===== src/rtl/flash_loader_pkg.sv =====
// Shared types and constants for the boot-time flash-to-RAM copy engine.
package flash_loader_pkg;

    typedef enum logic [1:0] {
        ST_IDLE = 2'd0,
        ST_RUN  = 2'd1,
        ST_FIN  = 2'd2
    } state_e;

    localparam int FLASH_AW   = 28;
    localparam int WORD_BYTES = 4;

endpackage


===== src/rtl/loader_fifo2.sv =====
// Two-entry word buffer between the flash read side and the destination write side.
module loader_fifo2 (
    input  logic        clk,
    input  logic        reset,
    input  logic        push_i,
    input  logic        pop_i,
    input  logic [31:0] din_i,
    output logic [31:0] head_o,
    output logic        full_o,
    output logic        empty_o
);

    logic [31:0] mem_q [0:1];
    logic        wr_ptr_q;
    logic        rd_ptr_q;
    logic [1:0]  cnt_q;
    logic        do_push;
    logic        do_pop;

    assign do_push = push_i && (cnt_q != 2'd2);
    assign do_pop  = pop_i && (cnt_q != 2'd0);

    always_ff @(posedge clk) begin
        if (reset) begin
            mem_q[0] <= '0;
            mem_q[1] <= '0;
            wr_ptr_q <= 1'b0;
            rd_ptr_q <= 1'b0;
            cnt_q    <= 2'd0;
        end else begin
            if (do_push) begin
                mem_q[wr_ptr_q] <= din_i;
                wr_ptr_q        <= ~wr_ptr_q;
            end
            if (do_pop) begin
                rd_ptr_q <= ~rd_ptr_q;
            end
            cnt_q <= cnt_q + 2'(do_push) - 2'(do_pop);
        end
    end

    assign head_o  = mem_q[rd_ptr_q];
    assign full_o  = (cnt_q == 2'd2);
    assign empty_o = (cnt_q == 2'd0);

endmodule


===== src/rtl/flash_loader.sv =====
// Copies N words from QSPI flash to a destination Wishbone slave, overlapping the slow
// flash reads with destination writes through a two-word buffer.
module flash_loader
    import flash_loader_pkg::*;
#(
    parameter int DST_AW = 24,
    parameter int LEN_W  = 16
) (
    input  logic              clk,
    input  logic              reset,
    input  logic              start,
    input  logic [0:27]       src_adr,
    input  logic [DST_AW-1:0] dst_adr,
    input  logic [LEN_W-1:0]  count,
    output logic              busy,
    output logic              done,
    output logic [0:27]       f_adr_o,
    output logic              f_cyc_o,
    output logic              f_stb_o,
    output logic              f_we_o,
    output logic [3:0]        f_sel_o,
    input  logic [0:31]       f_dat_i,
    input  logic              f_ack_i,
    output logic [DST_AW-1:0] d_adr_o,
    output logic [0:31]       d_dat_o,
    output logic              d_cyc_o,
    output logic              d_stb_o,
    output logic              d_we_o,
    output logic [3:0]        d_sel_o,
    input  logic              d_ack_i
);

    state_e              state_q;
    logic [0:27]         src_q;
    logic [DST_AW-1:0]   dst_q;
    logic [LEN_W-1:0]    rd_left_q;
    logic [LEN_W-1:0]    wr_left_q;
    logic                busy_q;
    logic                done_q;
    logic                f_stb_q;
    logic                d_stb_q;

    logic                f_ack_ok;
    logic                d_ack_ok;
    logic                rd_issue;
    logic                wr_issue;
    logic [31:0]         fifo_head;
    logic                fifo_full;
    logic                fifo_empty;

    // Acks arriving without an outstanding strobe (e.g. a late ack after reset) are dropped here.
    assign f_ack_ok = f_stb_q && f_ack_i;
    assign d_ack_ok = d_stb_q && d_ack_i;
    assign rd_issue = (state_q == ST_RUN) && !f_stb_q && (rd_left_q != '0) && !fifo_full;
    assign wr_issue = (state_q == ST_RUN) && !d_stb_q && !fifo_empty;

    loader_fifo2 u_fifo (
        .clk     (clk),
        .reset   (reset),
        .push_i  (f_ack_ok),
        .pop_i   (d_ack_ok),
        .din_i   (f_dat_i),
        .head_o  (fifo_head),
        .full_o  (fifo_full),
        .empty_o (fifo_empty)
    );

    always_ff @(posedge clk) begin
        if (reset) begin
            state_q   <= ST_IDLE;
            src_q     <= '0;
            dst_q     <= '0;
            rd_left_q <= '0;
            wr_left_q <= '0;
            busy_q    <= 1'b0;
            done_q    <= 1'b0;
            f_stb_q   <= 1'b0;
            d_stb_q   <= 1'b0;
        end else begin
            case (state_q)
                ST_IDLE: begin
                    done_q <= 1'b0;
                    if (start) begin
                        src_q     <= src_adr & ~28'h3;
                        dst_q     <= dst_adr & ~DST_AW'(3);
                        rd_left_q <= count;
                        wr_left_q <= count;
                        if (count == '0) begin
                            state_q <= ST_FIN;
                            done_q  <= 1'b1;
                        end else begin
                            state_q <= ST_RUN;
                            busy_q  <= 1'b1;
                        end
                    end
                end
                ST_RUN: begin
                    if (rd_issue) begin
                        f_stb_q <= 1'b1;
                    end else if (f_ack_ok) begin
                        f_stb_q   <= 1'b0;
                        src_q     <= src_q + 28'(WORD_BYTES);
                        rd_left_q <= rd_left_q - 1'b1;
                    end
                    if (wr_issue) begin
                        d_stb_q <= 1'b1;
                    end else if (d_ack_ok) begin
                        d_stb_q   <= 1'b0;
                        dst_q     <= dst_q + DST_AW'(WORD_BYTES);
                        wr_left_q <= wr_left_q - 1'b1;
                        if (wr_left_q == LEN_W'(1)) begin
                            state_q <= ST_FIN;
                            busy_q  <= 1'b0;
                            done_q  <= 1'b1;
                        end
                    end
                end
                ST_FIN: begin
                    done_q  <= 1'b0;
                    state_q <= ST_IDLE;
                end
                default: begin
                    state_q <= ST_IDLE;
                end
            endcase
        end
    end

    assign busy    = busy_q;
    assign done    = done_q;
    assign f_adr_o = src_q;
    assign f_cyc_o = f_stb_q;
    assign f_stb_o = f_stb_q;
    assign f_we_o  = 1'b0;
    assign f_sel_o = 4'b1111;
    assign d_adr_o = dst_q;
    assign d_dat_o = fifo_head;
    assign d_cyc_o = d_stb_q;
    assign d_stb_o = d_stb_q;
    assign d_we_o  = d_stb_q;
    assign d_sel_o = 4'b1111;

endmodule

===== config.mk =====
export PLATFORM = ihp-sg13g2
export DESIGN_NAME = flash_loader
export DESIGN_NICKNAME = d
export VERILOG_FILES = /design/src/rtl/flash_loader_pkg.sv /design/src/rtl/loader_fifo2.sv /design/src/rtl/flash_loader.sv
export SDC_FILE = /design/constraint.sdc
export NUM_CORES = 1
export LEC_CHECK = 0
export BUFFER_PORTS_ARGS = -buffer_cell sg13g2_buf_1
export CORE_MARGIN = 20
export CORE_UTILIZATION = 58
export CTS_BUF_LIST = sg13g2_buf_2
export CTS_CLUSTER_SIZE = 8
export DETAILED_ROUTE_END_ITERATION = 7
export HOLD_SLACK_MARGIN = 0.12
export PLACE_DENSITY = 0.87
export SYNTH_ARGS = -nofsm -noshare
export SYNTH_HDL_FRONTEND = slang
export SYNTH_HIERARCHICAL = 1
export SYNTH_SLANG_ARGS = --single-unit

===== constraint.sdc =====
create_clock -name clk -period 1.55 [get_ports clk]
set_input_delay 0.155 -clock clk [delete_from_list [all_inputs] [get_ports clk]]
set_output_delay 0.155 -clock clk [all_outputs]
set_load 0.05 [all_outputs]

-- Word-level counts from Yosys, hierarchy flattened
Memories as Yosys holds them, arrays and structs flattened. A register that Yosys moved wholly into a read port is not among the register bits.
Index checks and enable logic that the tools add are counted.
- word-level logic and storage cells: 110
- RAM bits: 64
- latch bits: 0
- bits of input ports: 105
- memories kept: 1
- register bits: 94
- memory bits (read-only): 0
- shifts and indexed selects: 0
- muxes and demuxes: 47
- reduce and logical (&&, ||, !) cells: 30
- bitwise gates (word level): 2
- order comparisons: 0
- add/sub/neg operators: 6
- divide/modulo/power cells: 0
- equality and inequality tests: 12
- $mul: 0
- memories (memory ; depth ; bits a word ; read ports ; clocked after Yosys merged registers in ; wr ports ; RTL line ; text):
    u_fifo.mem_q ; 2 ; 32 ; 1 ; 1 ; 2 ; loader_fifo2.sv:13 ; logic [31:0] mem_q [0:1];
- operators with widths (cell ; number):
    $mux 28 ; 3
    $mux 16 ; 5
    $mux 24 ; 3
    $pmux 16 s2 ; 2
    $pmux 28 s2 ; 1
    $pmux 24 s2 ; 1
    $mux 32 ; 1
    $reduce_or 32->1 ; 1
    $sub 16x1->16 const B ; 2
    $add 28x3->28 const B ; 1
    $add 24x3->24 const B ; 1
    $mux 1 ; 23
    $eq 16x1->1 const B ; 1
    $logic_not 16->1 ; 1
    $reduce_and 4->1 ; 4
    $reduce_bool 16->1 ; 1
    $mux 2 ; 5
    $ne 2x2->1 const B ; 5
    $logic_and 1x1->1 ; 9
    $reduce_bool 2->1 ; 4
    $ne 2x1->1 const B ; 3
    $reduce_and 6->1 ; 1
    $eq 2x2->1 const B ; 2
    $logic_not 1->1 ; 4
    10 further kinds ; 13

-- Depth between registers and ports, before layout
Gate-level depths: netlist (run 1).
- word-level depth: 7
- gate-level depth with buffers: 9
- depth with buffers taken out: 6

-- Hierarchy
The synthesis (run 1) kept the hierarchy.
- by module, submodules not included (module ; times used ; area each (µm²) ; cells an instance):
    flash_loader ; 1 ; 10672.8 ; 757
    loader_fifo2 ; 1 ; 6597.2 ; 308

-- Worst setup path after synthesis (run 1)
Ideal clock, no wire load.
- path kind: reg2reg
- start: reg src_q (netlist bit f_adr_o[16])
- end: reg src_q (netlist bit f_adr_o[3])
- arrival time: 1279 ps
- path buffers: 1
- setup slack: 137 ps
- cell stages (with the launch flop): 7
- cell sequence: dfrbpq_1 buf_8 nand3_1 nor4_2 and4_1 a221oi_1 nor4_2
- word-level cells in the longest chain between the ends: 4
- RTL lines (what ; RTL line ; text):
    from (decl) ; flash_loader.sv:34 ; logic [0:27] src_q;
    from (signal assigned) ; flash_loader.sv:84 ; src_q <= src_adr & ~28'h3;
    from (signal assigned) ; flash_loader.sv:102 ; src_q <= src_q + 28'(WORD_BYTES);
    $add 28x3->28 ; flash_loader.sv:102 ;
    $mux 28 ; flash_loader.sv:100 ; end else if (f_ack_ok) begin
    $mux 28 ; flash_loader.sv:98 ; if (rd_issue) begin
    $pmux 28 s2 ; flash_loader.sv:80 ; case (state_q)
No other way between the ends. The select of a mux whose other input is x is not followed.
A chain may end at the register's enable or synchronous reset.

-- Worst setup path in the final report (run 1)
- start: reg state_q[0]
- end: reg rd_left_q[6]
- word-level cells in the longest chain between the ends: 6
- elaborated cells on any way between the ends: 11
- those cells by class: eq/ne (4); mux (1); reduce/logical (6)
- RTL lines (what ; RTL line ; text):
    from (decl) ; flash_loader.sv:33 ; state_e state_q;
    from (signal assigned) ; flash_loader.sv:70 ; state_q <= ST_IDLE;
    from (signal assigned) ; flash_loader.sv:89 ; state_q <= ST_FIN;
    from (signal assigned) ; flash_loader.sv:92 ; state_q <= ST_RUN;
    $eq 2x1->1 ; flash_loader.sv:54, flash_loader.sv:80 ;
    $logic_and 1x1->1 (3 in a row) ; flash_loader.sv:54 ; assign rd_issue = (state_q == ST_RUN) && !f_stb_q && (rd_left_q != '0) && !fifo_full;
    $ne 2x2->1 (no line) ; n/a ;
    $reduce_and 4->1 (no line) ; n/a ;
    to (signal assigned) ; flash_loader.sv:86 ; rd_left_q <= count;
    to (signal assigned) ; flash_loader.sv:103 ; rd_left_q <= rd_left_q - 1'b1;
    to (decl) ; flash_loader.sv:36 ; logic [LEN_W-1:0] rd_left_q;
Parallel ways exist; a longest one is shown, timed or not.

==> Flow_metrics.wiki, run 1 <==
{| class="wikitable"
! Metric !! Value
|-
| Result of the run || finished with violations
|-
| Violations in the final reports || fanout limit
|-
| Final RePlAce weighted congestion || 0.582
|-
| Worst R2R End || rd_left_q[6]$_SDFFE_PP0P_
|-
| Total number of vias || 9,865
|-
| Data arrival at the endpoint of the critical path || around 1800 ps
|-
| Number of buffers created by CTS || 49
|-
| Most common cell after layout, fill and taps aside || sg13g2_buf_1
|-
| Max VDD drop || between 5000 and 6000 uV
|-
| Number of optimization iterations in the first detailed-route pass || 5
|-
| Cell at the root of the clock tree || sg13g2_buf_2
|-
| Pins Over Slew Limit || 0
|-
| Maximum fanout along the worst path || 8
|-
| Synth warnings || 4
|-
| Seq/Total Area, Yosys || a little over two fifths
|-
| Htree depth || 5
|-
| Pin count of the biggest net entering global routing || 17
|-
| Combined buffer and inverter count along the critical path || 2
|-
| Worst path slowest cell || sg13g2_a21oi_1
|-
| Worst path depth || 7
|-
| Final-report setup violation count || 0
|-
| Slowest cell delay on critical path || 350 ps
|-
| Share of the cycle needed by the critical path after routing || around 95%
|-
| Post-route antenna net violation count || 0
|-
| Mean instance size in the synthesized netlist || approximately 16 um^2
|-
| FF-to-FF path depth || 7
|-
| CP top delay family || compound AO/OA/AOI/OAI gates
|-
| Die Outline Area || approximately 45,000 um^2
|-
| Wirelength per Cell || around 28 um
|-
| GR Util All Layers || 12.6%
|-
| Setup slack of the worst register-to-register path || 70 ps
|-
| Final hold slack || roughly 170 ps
|-
| Ratio of total power to cell area || just over 400 nW/um^2
|-
| Number of clock sinks seen by CTS || roughly 160
|-
| Antenna violations before repair || 0
|-
| Final cell count without fillers || roughly 1,600
|-
| Max-fanout violation count || 1
|-
| Clock-pin slew reported for the worst setup and hold paths after clock tree synthesis || ~70 ps
|-
| Placed cell count || 1,443
|-
| Per-cell via count in the routed design || around 6.1
|-
| Remaining global-route overflow || 0
|-
| Critical path required time || between 1500 and 2000 ps
|-
| Tap cell instance count || 0
|-
| Critical Path Source Type || register
|-
| Post-synthesis instance area || between 15,000 and 20,000 um^2
|-
| Height of the chip || roughly 210 um
|-
| Leakage power figure || 567 nW
|-
| Crit. End Element || register
|-
| Hold WC Path Type || in -> reg
|-
| Starting Density || between 60% and 70%
|-
| Layout area overhead || 26.9%
|-
| Final Hold Violating Endpoints || 0
|-
| I/O pin cnt || 205
|-
| End point of the critical path || rd_left_q[6]$_SDFFE_PP0P_
|-
| Worst reg2reg startpoint || state_q[0]$_SDFFE_PP0P_
|-
| Final #Nets || 1,708
|-
| Input/output buffers || between 150 and 200
|-
| Fraction of layout instances using a drive strength above 1 || under 10%
|-
| Distinct cells, synth || 37
|-
| Total half-perimeter wirelength after legalization and detailed placement || between 30,000 and 40,000 um
|-
| Most frequent cells in the layout || sg13g2_buf_1 (296), sg13g2_tiehi (163), sg13g2_dfrbpq_1 (154)
|-
| Ant. Diodes || 0
|-
| F_max || approximately 680 MHz
|-
| Clock latency on the worst-skew pair || between 400 and 500 ps
|-
| Row cnt || 44
|-
| Max-Cap Viols || 0
|-
| Synth Register Bits || approximately 160
|-
| Slew Limit Headroom || 83.0%
|-
| Vias in the first global route || roughly 9,500
|-
| Critical path type || reg -> reg
|-
| Worst-case clock buffer depth || 3
|-
| Mapped Cells || between 1,000 and 1,500
|-
| CORE AREA || 28,700 um^2
|-
| Shortest clock period the worst path allows after layout || 1480 ps
|-
| Final setup skew || 28.7 ps
|-
| Worst setup path start || state_q[0]$_SDFFE_PP0P_
|-
| Cell-by-cell listing of the critical path || nand2b_1, a21oi_1, buf_2, buf_1, o21ai_1, a22oi_1, nor2_1
|-
| Top flip-flop cell by instance count after synthesis || sg13g2_dfrbpq_1
|-
| Die Wd || around 210 um
|-
| Iteration-0 DRC Markers || about 950
|-
| First-pass GRT wire length || between 60,000 and 70,000 um
|-
| CTS tree || done
|-
| Residual DRC || 0
|-
| Worst-margin pin slew || about 430 ps
|-
| Routed Wire Length || around 44,000 um
|}
area by class of cell:
| cell class | count | area (um^2) |
|---|---|---|
| Inverter | 30 | 163 |
| Clock inverter | 5 | 27.2 |
| Fill cell | 1174 | 6740 |
| Timing Repair Buffer | 430 | 4140 |
| Sequential cell | 155 | 7600 |
| Tie cell | 168 | 1220 |
| Clock buffer | 49 | 445 |
| Multi-Input combinational cell | 769 | 8340 |
metal layers:
layer | part of all wire, % | track usage (%) | routed length [um]
Metal4 | 8.8 | 1.46 | 3870
Metal3 | 40 | 17.5 | 17600
Metal2 | 51 | 33.5 | 22600
Metal5 | 0.20 | 0 | 90
worst register-to-register path, delay by kind of cell, from the launching register on:
kind                   cells  stage delay (ps)
AND/OR/NAND/NOR            2              220
buffers and inverters      2              380
AO/OA/AOI/OAI              3              560
flip-flops                 1              220
metrics by stage:
step,setup TNS [ps],area (um^2),util [%],setup slack [ps],total power [mW]
6_report,0,21900,76.5,74.4,9.04
5_1_grt,-18.5,21900,76.5,-16.6,9.35
4_1_cts,0,21800,76.0,14.7,8.93
3_5_place_dp,0,19700,68.7,70.8,7.24
3_3_place_gp,0,19700,68.7,161,7.20
2_1_floorplan,0,18500,-,137,6.91
sequential cells by signal, indices dropped and copies added (netlist names), named ones only:
register and flops:
u_fifo/mem_q 64, f_adr_o 26, d_adr_o 22, rd_left_q 16
wr_left_q 16, state_q 2, u_fifo/cnt_q 2, busy 1
d_cyc_o 1, done 1, f_cyc_o 1, u_fifo/rd_ptr_q 1
u_fifo/wr_ptr_q 1
synthesized netlist by cell type (3+ instances only):
cell type	instances	area share, %
sg13g2_nor4_1	18	1.1
sg13g2_or2_1	4	0.21
sg13g2_a221oi_1	21	1.8
sg13g2_nor2_1	71	3.0
sg13g2_a21oi_1	63	3.3
sg13g2_and3_1	13	0.96
sg13g2_buf_16	3	0.79
sg13g2_inv_1	30	0.95
sg13g2_mux2_2	3	0.35
sg13g2_o21ai_1	95	5.0
sg13g2_a22oi_1	35	2.2
sg13g2_nor3_1	38	2.0
sg13g2_and4_1	10	0.84
sg13g2_nor2_2	3	0.19
sg13g2_dfrbpq_1	155	44
sg13g2_nor4_2	7	0.88
sg13g2_and2_1	14	0.74
sg13g2_nand3b_1	6	0.44
sg13g2_nand2b_1	21	1.1
sg13g2_a21o_1	25	1.8
sg13g2_nor2b_1	104	5.5
sg13g2_buf_1	60	2.5
sg13g2_nand4_1	20	1.3
sg13g2_nand2_1	55	2.3
sg13g2_nand3_1	30	1.6
sg13g2_mux2_1	103	11
sg13g2_buf_8	10	1.4
sg13g2_buf_2	26	1.4
sg13g2_or4_1	4	0.34
sg13g2_buf_4	9	0.76
power by group:
part | internal (mW) | total [mW] | switching [mW]
Sequential | 5.65 | 5.79 | 0.148
Combinational | 0.608 | 1.58 | 0.972
Clock | 0.635 | 1.67 | 1.04
Total | 6.89 | 9.04 | 2.15
worst min-delay path by stage:
stage / from / end / slack, ps / cells past startpoint
floorplan: wr_left_q[14]$_SDFFE_PP0P_ / wr_left_q[14]$_SDFFE_PP0P_ / 270 / 2
global placement: wr_left_q[14]$_SDFFE_PP0P_ / wr_left_q[14]$_SDFFE_PP0P_ / 280 / 2
detailed placement: wr_left_q[14]$_SDFFE_PP0P_ / wr_left_q[14]$_SDFFE_PP0P_ / 280 / 2
CTS: d_ack_i / d_cyc_o$_SDFFE_PP0P_ / 140 / 5
global route: d_ack_i / d_cyc_o$_SDFFE_PP0P_ / 120 / 5
finish: d_ack_i / u_fifo/cnt_q[1]$_SDFF_PP0_ / 170 / 6
logic make-up after synthesis:
family / count (synthesis) / synth area share (%)
buf+inv: 138 / 7.74
mux: 106 / 11.2
simple gates: 423 / 22.8
compound gates: 239 / 14.1
other cells: 3 / 0.126
xor+xnor: 1 / 0.0840
flops: 155 / 44.0
repair_timing:
action,in CTS,in global routing
endpoints found under the hold margin,147,0
hold buffers,100,0
endpoints found under the setup margin,23,35
pin swaps,0,4
resized for setup,2,15
setup buffers,0,9
No activity file was read; power rests on OpenSTA's default activity.
==> inputs of run 2 (changes only) <==
--- a/config.mk
+++ b/config.mk
@@ -14,4 +14,5 @@
 export HOLD_SLACK_MARGIN = 0.12
 export PLACE_DENSITY = 0.87
+export RECOVER_POWER = 25
 export SYNTH_ARGS = -nofsm -noshare
 export SYNTH_HDL_FRONTEND = slang
==> constraint.sdc (replaced) <==
create_clock -name clk -period 1.55 [get_ports clk]
set_input_delay 0.155 -clock clk [delete_from_list [all_inputs] [get_ports clk]]
set_output_delay 0.155 -clock clk [all_outputs]
set_load 0.02 [all_outputs]
==> run 2 against run 1 <==
The run still ends with fanout limit unresolved. Register-to-register slack better by 20 ps. Setup slack better by 23 ps. Sequential power about the same. Worst hold slack worse by 12 ps. Final area up 0.16%. First-iteration DRC count down 19%. Die area unchanged. Combinational power down 10%. Global-route usage about the same. Largest cell class unchanged.
==> Flow_metrics.wiki, run 2 (synthesis gave the netlist of run 1 again) <==
{| class="wikitable"
! Metric !! Value
|-
| Ant. Diodes || 0 (unchanged)
|-
| Total half-perimeter wirelength after legalization and detailed placement || 30,100 um (about the same)
|-
| Final RePlAce weighted congestion || 0.582 (+0.10%)
|-
| First-pass GRT wire length || 66,700 um (+0.43%)
|-
| Final-report setup violation count || 0 (unchanged)
|-
| Critical path type || reg -> reg
|-
| Critical path required time || 1860 ps (-30 ps)
|-
| Number of clock sinks seen by CTS || 155 (unchanged)
|-
| Clock-pin slew reported for the worst setup and hold paths after clock tree synthesis || 60 ps (about the same)
|-
| Leakage power figure || 558 nW (-1.6%)
|-
| Pin count of the biggest net entering global routing || 17 (unchanged)
|-
| Worst Min Path Start || reset
|-
| Placed cell count || 1,443 (unchanged)
|-
| Row cnt || 44 (unchanged)
|-
| CORE AREA || 28,700 um^2 (unchanged)
|-
| Wire length on Metal4 || 3330 um (-14%)
|-
| Hold WC Path Type || in -> reg
|-
| Tap cell instance count || 0 (unchanged)
|-
| Routed length on Metal3 || 17,800 um (+1.0%)
|-
| Fillcell total || 1,223 (+4.2%)
|-
| Critical Path Source Type || register
|-
| F_max || 688 MHz (+1.6%)
|-
| Vias in the first global route || 9,691 (+1.9%)
|-
| Metal2 Wirelength || 22,700 um (+0.32%)
|-
| Antenna violations before repair || 0 (unchanged)
|-
| Power, Total || 8.84 mW (-2.3%)
|-
| Wirelength per Cell || 27.2 um (-1.2%)
|-
| Worst reg2reg startpoint || state_q[0]$_SDFFE_PP0P_
|-
| Die Wd || 213 um (unchanged)
|-
| Worst setup path start || state_q[0]$_SDFFE_PP0P_
|-
| Remaining global-route overflow || 0 (unchanged)
|-
| Data arrival at the endpoint of the critical path || 1770 ps (-50 ps)
|-
| Final total negative setup slack || 0 ps (unchanged)
|-
| Iteration-0 DRC Markers || 764 (-19%)
|-
| Setup repair after global routing missed its margin || no
|-
| Layout area overhead || 27.1%
|-
| Share of the cycle needed by the critical path after routing || 93.7% (-1.5 points)
|-
| Largest register by flop count || u_fifo/mem_q
|-
| GR Util All Layers || 12.6% (+0.019 points)
|-
| Shortest clock period the worst path allows after layout || 1450 ps (-23.1 ps)
|-
| Final cell count without fillers || 1,615 (+0.56%)
|-
| Placement Cell Area || 19,700 um^2 (about the same)
|-
| Max-Cap Viols || 0 (unchanged)
|-
| Flip-flop count of the largest register, all copies and words added || 64 (unchanged)
|-
| Result of the run || finished with violations
|-
| Die Outline Area || 45,200 um^2 (unchanged)
|-
| Final Hold Violating Endpoints || 0 (unchanged)
|-
| I/O pin cnt || 205 (unchanged)
|-
| Starting Density || 60.3% (unchanged)
|-
| Final #Nets || 1,717 (+0.53%)
|-
| Most frequent cells in the layout || sg13g2_buf_1 (315), sg13g2_tiehi (163), sg13g2_dfrbpq_1 (154)
|-
| Final setup skew || 22.7 ps (-6.02 ps)
|-
| Post-route design area || 22,000 um^2 (+0.16%)
|-
| Worst-margin pin slew || 373 ps (-54.8 ps)
|-
| Clock latency on the worst-skew pair || 450 ps (about the same)
|-
| Most common cell after layout, fill and taps aside || sg13g2_buf_1
|-
| Worst-case clock buffer depth || 3 (unchanged)
|-
| Max-fanout violation count || 1 (unchanged)
|-
| Max VDD drop || 10,900 uV (+110%)
|-
| Input/output buffers || 187 (unchanged)
|-
| Crit. End Element || register
|-
| Residual DRC || 0 (unchanged)
|-
| Maximum fanout along the worst path || 7 (-1)
|-
| Per-cell via count in the routed design || 6.09 (-0.92%)
|-
| Htree depth || 5 (unchanged)
|-
| Ratio of total power to cell area || 403 nW/um^2 (-2.4%)
|-
| Slew Limit Headroom || 85.1% (+2.2 points)
|-
| CTS tree || done
|-
| Number of buffers created by CTS || 49 (unchanged)
|-
| Routed Wire Length || 43,900 um (-0.68%)
|-
| Post-route antenna net violation count || 0 (unchanged)
|-
| Violations in the final reports || fanout limit
|-
| Pins Over Slew Limit || 0 (unchanged)
|-
| Number of optimization iterations in the first detailed-route pass || 5 (unchanged)
|-
| Height of the chip || 213 um (unchanged)
|-
| Cell at the root of the clock tree || sg13g2_buf_2
|-
| Fraction of layout instances using a drive strength above 1 || 5.82% (-0.59 points)
|-
| Total number of vias || 9,829 (-0.36%)
|}
## run 2: cell count changes in the layout (fill, tap and decap cells not counted), sizes merged
cell	delta
buf	+10
dlygate4sd3	-1
## run 2: layout make-up
type                            count  area, um^2  share of cell area (%)
Timing Repair Buffer              439        4170                    19.0
Tie cell                          168        1220                    5.55
Clock inverter                      5        27.2                   0.124
Sequential cell                   155        7600                    34.6
Inverter                           30         163                   0.744
Multi-Input combinational cell    769        8340                    38.0
Clock buffer                       49         445                    2.02
## run 2: timing repair
action	4_1_cts	5_1_grt
cloned	0	0
pin swaps	0	5
resized for setup	1	7
endpoints found under the hold margin	145	0
setup endpoints to repair	15	38
setup buffers	0	19
hold buffers	99	0
## run 2: where the power goes
| group | switching, mW | internal, mW |
|---|---|---|
| clock | 0.990 | 0.634 |
| combinational | 0.808 | 0.608 |
| sequential | 0.150 | 5.65 |
| total | 1.95 | 6.89 |
## run 2: per-layer routing
layer	vias to the layer above	track usage (%)	share of wire, %
Metal3	573	18.2	41
Metal5	-	0	0.17
Metal1	4787	-	-
Metal2	4459	33.3	52
Metal4	10	0.977	7.6
## run 2: worst max-delay path, cell delays in order (launching register included)
cell	delay [ps]
sg13g2_dfrbpq_1	230
sg13g2_nor2b_1	300
sg13g2_buf_1	250
sg13g2_nand4_1	230
sg13g2_o21ai_1	170
sg13g2_a22oi_1	100
sg13g2_nor2_1	60
## run 2: worst paths after layout
check	endpoint	slack (ps)	cells after the start
worst max-delay path	d_adr_o[7]$_SDFFE_PP0P_	100	6
worst min-delay path	f_adr_o[1]$_SDFFE_PP0P_	160	3
worst max register to register	d_adr_o[7]$_SDFFE_PP0P_	100	6
worst min register to register	wr_left_q[14]$_SDFFE_PP0P_	310	2
## run 2: per-stage QoR
stage          utilization (%)  hold slack (ps)  setup slack [ps]
6_report                  76.6              161              97.5
5_1_grt                   76.6              122              1.31
4_1_cts                   75.9              149              40.6
3_5_place_dp              68.6              284               114
3_3_place_gp              68.6              280               165
2_1_floorplan                -              267               261
